--- config.mk ---
export PLATFORM = asap7
export DESIGN_NAME = id_ex_stage
export DESIGN_NICKNAME = d
export VERILOG_FILES = /design/src/rtl/id_ex_stage.sv
export SDC_FILE = /design/constraint.sdc
export NUM_CORES = 1
export LEC_CHECK = 0
export BUFFER_PORTS_ARGS = -buffer_cell BUFx2_ASAP7_75t_R
export CAP_MARGIN = 5
export CORE_MARGIN = 1
export CORE_UTILIZATION = 58
export CORNER = WC
export DETAILED_ROUTE_END_ITERATION = 12
export PLACE_DENSITY = 0.88
export REMOVE_ABC_BUFFERS = 1
export SLEW_MARGIN = 5
export SYNTH_ARGS = -nofsm -noshare
export SYNTH_HDL_FRONTEND = slang
export SYNTH_SLANG_ARGS = --single-unit
--- constraint.sdc ---
# times in ps, capacitances in fF
create_clock -name clk -period 1790 [get_ports clk]
set_input_delay 358 -clock clk [delete_from_list [all_inputs] [get_ports clk]]
set_output_delay 358 -clock clk [all_outputs]
set_load 1 [all_outputs]
--- src/rtl/id_ex_stage.sv ---
// ID/EX pipeline register with load-use hazard detection and writeback bypass.
// Optional load-use bubble counter (bubble_count output) enabled by defining ID_EX_PERF_EN.
module id_ex_stage #(
  parameter int ALU_OP_W   = 4,
  parameter int REG_ADDR_W = 5
) (
  input  logic                  clk,
  input  logic                  rst,
  input  logic                  in_valid,
  input  logic                  stall,
  input  logic                  flush,
  input  logic [31:0]           pc,
  input  logic [REG_ADDR_W-1:0] rs1_addr,
  input  logic [REG_ADDR_W-1:0] rs2_addr,
  input  logic [REG_ADDR_W-1:0] rd_addr,
  input  logic [31:0]           rs1_data,
  input  logic [31:0]           rs2_data,
  input  logic [31:0]           imm,
  input  logic [ALU_OP_W-1:0]   alu_op,
  input  logic                  reg_write,
  input  logic                  mem_read,
  input  logic                  mem_write,
  input  logic                  alu_src_imm,
  input  logic                  wb_write_enable,
  input  logic [REG_ADDR_W-1:0] wb_rd_addr,
  input  logic [31:0]           wb_write_data,
  output logic                  ex_valid,
  output logic [31:0]           ex_pc,
  output logic [REG_ADDR_W-1:0] ex_rs1_addr,
  output logic [REG_ADDR_W-1:0] ex_rs2_addr,
  output logic [REG_ADDR_W-1:0] ex_rd_addr,
  output logic [31:0]           ex_rs1_data,
  output logic [31:0]           ex_rs2_data,
  output logic [31:0]           ex_imm,
  output logic [ALU_OP_W-1:0]   ex_alu_op,
  output logic                  ex_reg_write,
  output logic                  ex_mem_read,
  output logic                  ex_mem_write,
  output logic                  ex_alu_src_imm,
`ifdef ID_EX_PERF_EN
  output logic [31:0]           bubble_count,
`endif
  output logic                  load_use_stall
);

  typedef enum logic [1:0] {
    ACT_LOAD   = 2'd0,
    ACT_HOLD   = 2'd1,
    ACT_BUBBLE = 2'd2
  } action_t;

  localparam logic [REG_ADDR_W-1:0] ZERO_ADDR = '0;

  action_t                 action;
  logic                    valid_reg;
  logic [31:0]             pc_reg;
  logic [REG_ADDR_W-1:0]   rs1_addr_reg;
  logic [REG_ADDR_W-1:0]   rs2_addr_reg;
  logic [REG_ADDR_W-1:0]   rd_addr_reg;
  logic [31:0]             imm_reg;
  logic [ALU_OP_W-1:0]     alu_op_reg;
  logic                    reg_write_reg;
  logic                    mem_read_reg;
  logic                    mem_write_reg;
  logic                    alu_src_imm_reg;

  logic [REG_ADDR_W-1:0]   src_addr [2];
  logic [REG_ADDR_W-1:0]   held_addr [2];
  logic [31:0]             src_data [2];
  logic [31:0]             opnd_data [2];

  // Hazard against the instruction currently in EX; independent of flush.
  always_comb begin
    load_use_stall = in_valid && valid_reg && mem_read_reg &&
                     (rd_addr_reg != ZERO_ADDR) &&
                     ((rd_addr_reg == rs1_addr) || (rd_addr_reg == rs2_addr));
  end

  always_comb begin
    action = ACT_LOAD;
    if (flush) begin
      action = ACT_BUBBLE;
    end else if (stall) begin
      action = ACT_HOLD;
    end else if (load_use_stall) begin
      action = ACT_BUBBLE;
    end
  end

  // Bubbles only clear the qualifying bits; payload fields are left as-is.
  always_ff @(posedge clk or posedge rst) begin
    if (rst) begin
      valid_reg       <= 1'b0;
      pc_reg          <= '0;
      rs1_addr_reg    <= '0;
      rs2_addr_reg    <= '0;
      rd_addr_reg     <= '0;
      imm_reg         <= '0;
      alu_op_reg      <= '0;
      reg_write_reg   <= 1'b0;
      mem_read_reg    <= 1'b0;
      mem_write_reg   <= 1'b0;
      alu_src_imm_reg <= 1'b0;
    end else begin
      case (action)
        ACT_BUBBLE: begin
          valid_reg     <= 1'b0;
          reg_write_reg <= 1'b0;
          mem_read_reg  <= 1'b0;
          mem_write_reg <= 1'b0;
        end
        ACT_LOAD: begin
          valid_reg       <= in_valid;
          pc_reg          <= pc;
          rs1_addr_reg    <= rs1_addr;
          rs2_addr_reg    <= rs2_addr;
          rd_addr_reg     <= rd_addr;
          imm_reg         <= imm;
          alu_op_reg      <= alu_op;
          reg_write_reg   <= reg_write && in_valid;
          mem_read_reg    <= mem_read && in_valid;
          mem_write_reg   <= mem_write && in_valid;
          alu_src_imm_reg <= alu_src_imm && in_valid;
        end
        default: begin
        end
      endcase
    end
  end

  assign src_addr[0]  = rs1_addr;
  assign src_addr[1]  = rs2_addr;
  assign src_data[0]  = rs1_data;
  assign src_data[1]  = rs2_data;
  assign held_addr[0] = rs1_addr_reg;
  assign held_addr[1] = rs2_addr_reg;

  // Each source operand picks up a same-cycle writeback, on capture or while held.
  generate
    for (genvar gi = 0; gi < 2; gi++) begin : g_opnd
      logic [31:0] data_reg;
      logic        hit_load;
      logic        hit_hold;

      always_comb begin
        hit_load = wb_write_enable && (wb_rd_addr != ZERO_ADDR) &&
                   (wb_rd_addr == src_addr[gi]);
        hit_hold = wb_write_enable && (wb_rd_addr != ZERO_ADDR) &&
                   (wb_rd_addr == held_addr[gi]);
      end

      always_ff @(posedge clk or posedge rst) begin
        if (rst) begin
          data_reg <= '0;
        end else if (action == ACT_LOAD) begin
          data_reg <= hit_load ? wb_write_data : src_data[gi];
        end else if (action == ACT_HOLD && hit_hold) begin
          data_reg <= wb_write_data;
        end
      end

      assign opnd_data[gi] = data_reg;
    end
  endgenerate

`ifdef ID_EX_PERF_EN
  logic [31:0] bubble_count_reg;

  // Counts only hazard bubbles: flush and stall take priority and are excluded.
  always_ff @(posedge clk or posedge rst) begin
    if (rst) begin
      bubble_count_reg <= '0;
    end else if (!flush && !stall && load_use_stall) begin
      bubble_count_reg <= bubble_count_reg + 32'd1;
    end
  end

  assign bubble_count = bubble_count_reg;
`endif

  assign ex_valid       = valid_reg;
  assign ex_pc          = pc_reg;
  assign ex_rs1_addr    = rs1_addr_reg;
  assign ex_rs2_addr    = rs2_addr_reg;
  assign ex_rd_addr     = rd_addr_reg;
  assign ex_rs1_data    = opnd_data[0];
  assign ex_rs2_data    = opnd_data[1];
  assign ex_imm         = imm_reg;
  assign ex_alu_op      = alu_op_reg;
  assign ex_reg_write   = reg_write_reg;
  assign ex_mem_read    = mem_read_reg;
  assign ex_mem_write   = mem_write_reg;
  assign ex_alu_src_imm = alu_src_imm_reg;

endmodule

==> results of run 1 <==
==> power groups by stage <==
| stage | Sequential (W) | Clock [W] | Combinational [W] |
|---|---|---|---|
| global placement | 0.0000901 | 0 | 0.0000762 |
| global route | 0.0000895 | 0.0000775 | 0.0000812 |
| CTS | 0.0000890 | 0.0000750 | 0.0000775 |
| detailed placement | 0.0000903 | 0 | 0.0000771 |
| finish | 0.0000890 | 0.0000746 | 0.0000777 |
| floorplan | 0.0000903 | 0 | 0.0000529 |
==> cells by family after synthesis <==
| kind of cell | share of synthesized area |
|---|---|
| buf+inv | 0.151 |
| compound gates | 0.261 |
| simple gates | 0.176 |
| flops | 0.380 |
| xor+xnor | 0.0318 |
| other cells | 0.000289 |
==> layout make-up <==
type,count,area [µm²],area share
Clock buffer,20,3.95,0.0220
Clock inverter,12,2.13,0.0119
Tie cell,152,6.65,0.0371
Sequential cell,152,57.6,0.322
Tap cell,118,3.44,0.0192
Timing Repair Buffer,361,26.6,0.149
Inverter,176,7.80,0.0435
Multi-Input combinational cell,636,71.0,0.396
==> worst min-delay path: stages, from the launching register on <==
cell and delay (ps):
DFFASRHQNx1 78, INVx1 17, AO21x1 32
==> per-stage QoR <==
step | utilization | cell area (µm²)
4_1_cts | 0.699 | 179
3_3_place_gp | 0.675 | 173
6_report | 0.699 | 179
2_1_floorplan | - | 143
3_5_place_dp | 0.675 | 173
5_1_grt | 0.699 | 179
==> how the worst max path moves through the flow <==
stage | start | end | slack [ps]
2_1_floorplan | rs2_addr[1] | load_use_stall | 212
3_3_place_gp | rs1_addr[1] | load_use_stall | 630
3_5_place_dp | rs1_addr[1] | load_use_stall | 632
4_1_cts | rs1_addr[1] | load_use_stall | 631
5_1_grt | rs1_addr[1] | load_use_stall | 606
6_report | rs1_addr[1] | load_use_stall | 615
==> synthesized netlist by cell type (2+ instances only) <==
cell / count / share of area
NAND2x1: 66 / 0.038
BUFx2: 76 / 0.037
AO32x1: 4 / 0.0031
OR3x1: 85 / 0.049
XOR2x2: 20 / 0.021
INVx1: 175 / 0.051
AO21x1: 130 / 0.075
DFFASRHQNx1: 152 / 0.38
XNOR2x2: 10 / 0.011
AND5x2: 2 / 0.0038
OA211x2: 91 / 0.070
BUFx6f: 11 / 0.011
AND2x2: 2 / 0.0012
OR4x1: 67 / 0.045
OA21x2: 83 / 0.056
BUFx3: 78 / 0.045
BUFx12f: 2 / 0.0035
NAND3x1: 29 / 0.031
NAND2x2: 2 / 0.0019
OA221x2: 37 / 0.057
BUFx4f: 5 / 0.0038
OR5x1: 3 / 0.0023
==> flip-flops by register name (all words and copies together), names as in the netlist <==
signal	flops
ex_rs1_data	32
ex_valid	1
ex_reg_write	1
ex_rs2_addr	5
ex_rd_addr	5
ex_alu_op	4
ex_imm	32
ex_rs1_addr	5
ex_alu_src_imm	1
ex_rs2_data	32
ex_pc	32
ex_mem_write	1
ex_mem_read	1
==> metal layers <==
layer / up-vias / global-route usage / routed length (µm) / part of all wire
M4: 186 / 0.0706 / 737 / 0.19
M6: 0 / 0 / 2 / 0.00052
M2: 6515 / 0.304 / 1170 / 0.30
M1: 4427 / - / - / -
M7: - / 0 / 0 / 0
M5: 2 / 0.0457 / 206 / 0.054
M3: 1209 / 0.257 / 1730 / 0.45
==> flow_summary.json, run 1 <==
{
  "period_share": 0.656,
  "cts_buffer_depth": 2,
  "cts_buffers": 17,
  "vias": 12339,
  "crit_path_max_incr_delay_ps": 115,
  "dp_hpwl_mm": 2.67,
  "reg2reg_depth": 7,
  "cp_max_fo": 73,
  "dp_cells": 1595,
  "post_drt_wl_per_cell_um": 2.36,
  "detail_route.first_pass.iterations": 4,
  "grt_pass1_vias": 11238,
  "drive_above_1_share": 0.427,
  "postCtsSetupRepairBufs": 0,
  "port_buffers": 346,
  "cts_tree": "done",
  "p_leak_nw": 1580,
  "critPathBufInv": 3,
  "grt.overflow.total": 0,
  "ys_warn_count": 1,
  "clkTransAtPathRegs_ps": 24,
  "cp-start-kind": "input pin",
  "rr_startpoint": "ex_rd_addr[4]$_DFFE_PP0P_",
  "worst_ep_arrival_time_ps": 817,
  "switching_share": 0.314,
  "io-pin-count": 347,
  "hold_depth": 2,
  "finalSetupViolCount": 0,
  "final_common_cell": "BUFx2",
  "drc": 0,
  "hold_ws_ps": 103,
  "maxCapViolCount": 0,
  "required_ps": 1432,
  "die_w_um": 18.2,
  "antenna-diode-count": 0,
  "rsz0062_at_grt": "false",
  "track_usage": 0.137,
  "numClockSinks": 152,
  "critPathTopFamily": "buffers and inverters",
  "nNetsFinal": 1690,
  "path_cells": "BUFx2 > XNOR2x2 > OR5x1 > AO21x2 > INVx5 > BUFx2",
  "dieArea_um2": 330,
  "crit_cells": 6,
  "p_sw_w": 0.0000757,
  "seqPwrFrac": 0.369,
  "grt_max_degree": 93,
  "syn_area_um2": 152,
  "finalHoldViolations": 0,
  "post_cts_resized": 0,
  "place_ws_ps": 632,
  "ir_worst_vdd_v": 0.000664,
  "fin_skew_ps": 10.1,
  "layout.cells.most_common_list": "BUFx2, INVx1, DFFASRHQNx1, TIEHIx1, AO21x1",
  "initial_core_util": 0.591,
  "p_int_w": 0.000164,
  "max_freq_mhz": 851,
  "critPathSlowestCell": "INVx5",
  "tightestPinTransition_ps": 303,
  "fin_crit_ps": 1175,
  "fin_ws_ps": 615,
  "nFillCells": 1281,
  "p_clk_frac": 0.309,
  "min_to": "ex_alu_src_imm$_DFFE_PP0P_",
  "htree_levels": 4,
  "synthFlopType": "DFFASRHQNx1",
  "syn_area_per_cell_um2": 0.133,
  "rrSetupSlack_ps": 1013,
  "gp_congestion": 0.585,
  "drv_slew": 0,
  "area_growth_pct": 18.3,
  "hp-class": "flop to flop",
  "power_w": 0.000241,
  "synth_seq_cells": 152,
  "drtAntennaViolNets": 0,
  "synth_cells": 1138,
  "outcome": "finished, final reports clean",
  "worstReg2RegEnd": "ex_rs2_data[27]$_DFFE_PP0P_",
  "setup_tns_ps": 0,
  "design.core.area_um2": 256,
  "ys_types": 30,
  "postSynth.asyncResetShare": 1.00,
  "dr.first_iter.drc_count": 350,
  "hp-start": "ex_alu_src_imm$_DFFE_PP0P_",
  "grt_pass1_wl_mm": 5.78,
  "clock_latency_ps": 125,
  "vias_per_cell": 7.58,
  "worstSetupPathType": "input pin to output pin",
  "cp_common_cell": "BUFx2",
  "instances_no_fill": 1627,
  "cp-end-kind": "output pin",
  "maxSlewHeadroom": 0.0537,
  "p_comb_frac": 0.322,
  "cts_root_buf": "BUFx4",
  "ys_seq_area_frac": 0.380,
  "cts_hold_buf": 0,
  "routed_wirelength_mm": 3.84,
  "die_h_um": 18.2,
  "rows": 59,
  "power-per-cell-area_mw_per_mm2": 1350
}
(Power assumes the default switching activity.)
==> inputs of run 2 (changes only) <==
ABC_AREA = 1   (was unset)
CORE_UTILIZATION = 54   (was 58)
PLACE_DENSITY = 0.83   (was 0.88)
clock period = 1155 ps   (was 1790 ps; I/O delays follow)
==> run 2 against run 1 <==
Cell count is 2.6% higher. Critical path type is now flop to output pin. Sequential share of layout area down 0.67 points. First-iteration DRC count fell by 45%. Clock power increased by 53%. Largest cell class unchanged.
==> flow_summary.json, run 2 <==
{
  "outcome": "finished, final reports clean",
  "routed_wirelength_mm": 3.59,
  "postCtsSetupRepairBufs": 0,
  "reg2reg_depth": 9,
  "synth_top_area_cell": "DFFASRHQNx1",
  "placed_area_um2": 177,
  "final_common_cell": "BUFx2",
  "layout.cells.most_common_list": "BUFx2, INVx1, NAND2x1",
  "synth_xor_area_frac": 0.0330,
  "worstReg2RegEnd": "ex_rs1_data[31]$_DFFE_PP0P_",
  "yosys-top-cells-area": "DFFASRHQNx1, NAND2x1, OAI21x1",
  "maxCapViolCount": 0,
  "ys_seq_area_frac": 0.395,
  "port_buffers": 346,
  "design_area_um2": 183,
  "finalHoldViolations": 0,
  "syn_area_per_cell_um2": 0.136,
  "hp-class": "flop to flop",
  "dp_hpwl_mm": 2.65,
  "grt_max_degree": 97,
  "ys_types": 22,
  "synthFlopType": "DFFASRHQNx1",
  "cp_max_fo": 12,
  "min_to": "ex_alu_op[2]$_DFFE_PP0P_",
  "gp_congestion": 0.551,
  "grt.overflow.total": 0,
  "detail_route.first_pass.iterations": 5,
  "cts_tree": "done",
  "cts_hold_buf": 0,
  "rr_startpoint": "ex_rd_addr[4]$_DFFE_PP0P_",
  "nNetsFinal": 1730,
  "route.m4.wl_um": 454,
  "die_h_um": 18.4,
  "postSynth.asyncResetShare": 1.00,
  "cp-start-kind": "flop",
  "clock_latency_ps": 128,
  "io-pin-count": 347,
  "fin_skew_ps": 10.8,
  "maxSlewHeadroom": 0.132,
  "dieArea_um2": 340,
  "syn_area_um2": 146,
  "synth-simple-area-share": 0.290,
  "numClockSinks": 152,
  "synth_comb_area_leader": "simple AND/OR/NAND/NOR gates",
  "tightestPinTransition_ps": 278,
  "wl_m3_mm": 1.77,
  "grt_pass1_vias": 10751,
  "rows": 60,
  "fin_crit_ps": 768,
  "period_share": 0.665,
  "antenna-diode-count": 0,
  "vias": 11268,
  "die_w_um": 18.4,
  "htree_levels": 4,
  "drive_above_1_share": 0.309,
  "initial_core_util": 0.550,
  "drv_slew": 0,
  "drtAntennaViolNets": 0,
  "post_cts_resized": 0,
  "hold_depth": 2,
  "clkTransAtPathRegs_ps": 30,
  "vias_per_cell": 6.75,
  "cts_root_buf": "BUFx4",
  "cts_buffer_depth": 2,
  "fin_ws_ps": 387,
  "place_ws_ps": 276,
  "ys_top_cells_by_count": "INVx1, NAND2x1, DFFASRHQNx1, OAI21x1, AO21x1",
  "grt_pass1_wl_mm": 5.60,
  "synth_compound_area_frac": 0.185,
  "required_ps": 924,
  "ir_worst_vdd_v": 0.00114,
  "post_drt_wl_per_cell_um": 2.15,
  "cts_buffers": 17,
  "synth.most_common_cell": "INVx1",
  "final_core_util": 0.691,
  "setup_tns_ps": 0,
  "m2_length_mm": 1.08,
  "p_leak_nw": 1600,
  "rrSetupSlack_ps": 425,
  "track_usage": 0.127,
  "power-per-cell-area_mw_per_mm2": 1900,
  "worstSetupPathType": "flop to output pin",
  "rsz0062_at_grt": "false",
  "area_growth_pct": 25.5,
  "design.core.area_um2": 265,
  "finalSetupViolCount": 0,
  "synth_seq_cells": 152,
  "ys_warn_count": 1,
  "yosys.area_share.adder": 0,
  "synth_top_area_frac": 0.395,
  "synth_cells": 1076,
  "worst_ep_arrival_time_ps": 537,
  "hp-start": "ex_alu_op[2]$_DFFE_PP0P_",
  "dr.first_iter.drc_count": 193,
  "drc": 0,
  "cp-end-kind": "output pin",
  "max_freq_mhz": 1300
}
-- run 2: worst max-delay path by stage --
stage                               from                          end  slack [ps]  cells past startpoint
2_1_floorplan                rs1_addr[4]   ex_rs1_data[0]$_DFFE_PP0P_        -833                      8
3_3_place_gp               wb_rd_addr[4]  ex_rs1_data[28]$_DFFE_PP0P_         291                      9
3_5_place_dp               wb_rd_addr[3]   ex_rs1_data[4]$_DFFE_PP0P_         276                      9
4_1_cts        ex_rd_addr[4]$_DFFE_PP0P_               load_use_stall         386                      6
5_1_grt        ex_rd_addr[4]$_DFFE_PP0P_               load_use_stall         367                      6
6_report       ex_rd_addr[4]$_DFFE_PP0P_               load_use_stall         387                      6
-- run 2: metrics by stage --
stage	power, W	hold slack (ps)	instances
floorplan	0.000200	105	1154
global placement	0.000234	102	1637
detailed placement	0.000235	102	1637
CTS	0.000348	102	1669
global route	0.000358	104	1669
finish	0.000348	102	1669
-- run 2: cell families (layout without fill, tap and decap cells) --
kind of cell    Yosys count  after routing
compound gates          253            253
xor+xnor                 30             30
buf+inv                 265            587
flops                   152            152
other cells               1            152
simple gates            375            375
-- run 2: report_power, final --
| part | total (W) | leakage [nW] | switching [W] | internal [W] |
|---|---|---|---|---|
| sequential | 0.000122 | 350 | 0.00000567 | 0.000116 |
| combinational | 0.000111 | 1150 | 0.0000597 | 0.0000498 |
| clock | 0.000114 | 102 | 0.0000563 | 0.0000581 |
| total | 0.000348 | 1600 | 0.000122 | 0.000224 |
-- run 2: cell type report --
class | count | area (µm²)
Tie cell | 152 | 6.65
Fill cell | 1394 | 82.0
Inverter | 192 | 8.56
Sequential cell | 152 | 57.6
Timing Repair Buffer | 363 | 26.7
Clock inverter | 13 | 2.35
Clock buffer | 19 | 3.65
Multi-Input combinational cell | 658 | 74.0
Tap cell | 120 | 3.50
-- run 2: worst max-delay path, cell delays in order, from the launching register on --
cell and delay, ps:
DFFASRHQNx1 122, XOR2x2 59, NAND3x1 29, NOR2x1 22, OAI21x1 93, INVx1 39
BUFx2 43
-- run 2: metal layers --
metal | share of wire | global-route usage
M4 | 0.13 | 0.0379
M6 | 0 | 0
M2 | 0.30 | 0.275
M5 | 0.080 | 0.0590
M3 | 0.49 | 0.257
M7 | 0 | 0
==> inputs of run 3 (changes only) <==
CORE_UTILIZATION = 48   (was 54)
PLACE_DENSITY = 0.79   (was 0.83)
clock period = 700 ps   (was 1155 ps; I/O delays follow)
==> run 3 against run 2 <==
Setup slack got worse by 330 ps. Largest cell class unchanged. Combinational power up 65%. Routed wire length is 2.2% higher. Largest power group unchanged. Critical path type unchanged.
==> flow_summary.json, run 3 (synthesized netlist as in run 2, its figures left out) <==
{
  "die_w_um": 19.4,
  "dieArea_um2": 378,
  "drive_above_1_share": 0.312,
  "detail_route.first_pass.iterations": 4,
  "cts_tree": "done",
  "maxSlewHeadroom": 0.188,
  "grt_pass1_vias": 10674,
  "clkTransAtPathRegs_ps": 26,
  "vias": 11481,
  "wl_m3_mm": 1.76,
  "finalHoldViolations": 0,
  "io-pin-count": 347,
  "antenna-diode-count": 0,
  "drv_slew": 0,
  "power-per-cell-area_mw_per_mm2": 3040,
  "fin_crit_ps": 641,
  "cts_buffers": 17,
  "grt_pass1_wl_mm": 5.70,
  "tightestPinTransition_ps": 260,
  "critPathSlowestCell": "DFFASRHQNx1",
  "routed_wirelength_mm": 3.67,
  "maxCapViolCount": 0,
  "cts_buffer_depth": 2,
  "initial_core_util": 0.485,
  "period_share": 0.915,
  "hold_ws_ps": 39.9,
  "outcome": "finished, final reports clean",
  "numClockSinks": 152,
  "power_w": 0.000559,
  "critPathTopFamily": "flip-flops",
  "nFillCells": 1625,
  "area_growth_pct": 25.9,
  "port_buffers": 346,
  "final_common_cell": "BUFx2",
  "cp-end-kind": "output pin",
  "htree_levels": 4,
  "clock_latency_ps": 128,
  "design.core.area_um2": 300,
  "cts_hold_buf": 0,
  "dr.first_iter.drc_count": 203,
  "drtAntennaViolNets": 0,
  "final_core_util": 0.611,
  "post_cts_resized": 0,
  "gp_congestion": 0.568,
  "fin_skew_ps": 9.19,
  "die_h_um": 19.4,
  "critPathBufInv": 2,
  "setup_tns_ps": 0,
  "p_leak_nw": 1620,
  "dp_hpwl_mm": 2.67,
  "required_ps": 560,
  "nNetsFinal": 1738,
  "post_drt_wl_per_cell_um": 2.18,
  "worst_ep_arrival_time_ps": 501,
  "finalSetupViolCount": 0,
  "dp_cells": 1653,
  "hp-class": "input pin to flop",
  "rsz0062_at_grt": "false",
  "ir_worst_vdd_v": 0.00132,
  "layout.cells.most_common_list": "BUFx2, INVx1, NAND2x1",
  "cts_root_buf": "BUFx4",
  "grt.overflow.total": 0,
  "track_usage": 0.118,
  "drc": 0,
  "instances_no_fill": 1684,
  "cp_max_fo": 8,
  "postCtsSetupRepairBufs": 0,
  "m2_length_mm": 1.26,
  "rows": 64,
  "cp-start-kind": "flop",
  "crit_path_max_incr_delay_ps": 121,
  "max_freq_mhz": 1560,
  "vias_per_cell": 6.82,
  "route.m4.wl_um": 401,
  "path_cells": "XOR2x2 > NAND3x1 > NOR2x1 > OAI21x1 > INVx1 > BUFx2",
  "worstSetupPathType": "flop to output pin",
  "grt_max_degree": 96
}
run 3: cell count changes in the layout (fill, tap and decap cells not counted), moves of 2 or more:
cell	previous run	this run
INVx3	0	2
BUFx3	3	9
BUFx2	357	351
BUFx5	2	4
BUFx6f	2	9
INVx8	2	0
INVx4	5	8
INVx6	4	2
run 3: layout make-up:
class	instances	area (µm²)	area share
clock buffers	19	3.51	0.0191
flip-flops and latches	152	57.6	0.314
tie cells	152	6.65	0.0362
clock inverters	12	1.59	0.00865
well taps	128	3.73	0.0203
inverters	192	8.56	0.0466
multi-input cells	658	74.0	0.403
repair buffers	371	28.0	0.152
run 3: path summary, 6_finish.rpt:
path,startpoint,to,slack (ps),cells past startpoint
worst max-delay path,ex_rd_addr[4]$_DFFE_PP0P_,load_use_stall,59,6
max in group asynchronous,rst,ex_rs1_data[18]$_DFFE_PP0P_,431,3
worst min register to register,ex_imm[0]$_DFFE_PP0P_,ex_imm[0]$_DFFE_PP0P_,102,2
worst max register to register,ex_rd_addr[4]$_DFFE_PP0P_,ex_alu_src_imm$_DFFE_PP0P_,115,7
worst min-delay path,mem_read,ex_mem_read$_DFFE_PP0P_,40,2
min in group asynchronous,rst,ex_imm[15]$_DFFE_PP0P_,55,2
run 3: metal layers:
layer,up-vias,part of all wire,GRT usage
M1,4147,-,-
M6,4,0,0
M3,916,0.48,0.235
M5,4,0.068,0.0474
M4,251,0.11,0.0332
M2,6159,0.34,0.265
M7,-,0,0
run 3: power by group:
part           switching [W]  internal (W)
sequential        0.00000927      0.000192
clock              0.0000852     0.0000890
combinational      0.0000985     0.0000829
total               0.000193      0.000364
run 3: metrics by stage:
step,setup slack [ps],instance area [µm²]
after floorplan,-1197,147
after global placement,86.8,179
after detailed placement,74.9,179
after CTS,54.4,184
after global routing,36.0,184
final,59.4,184
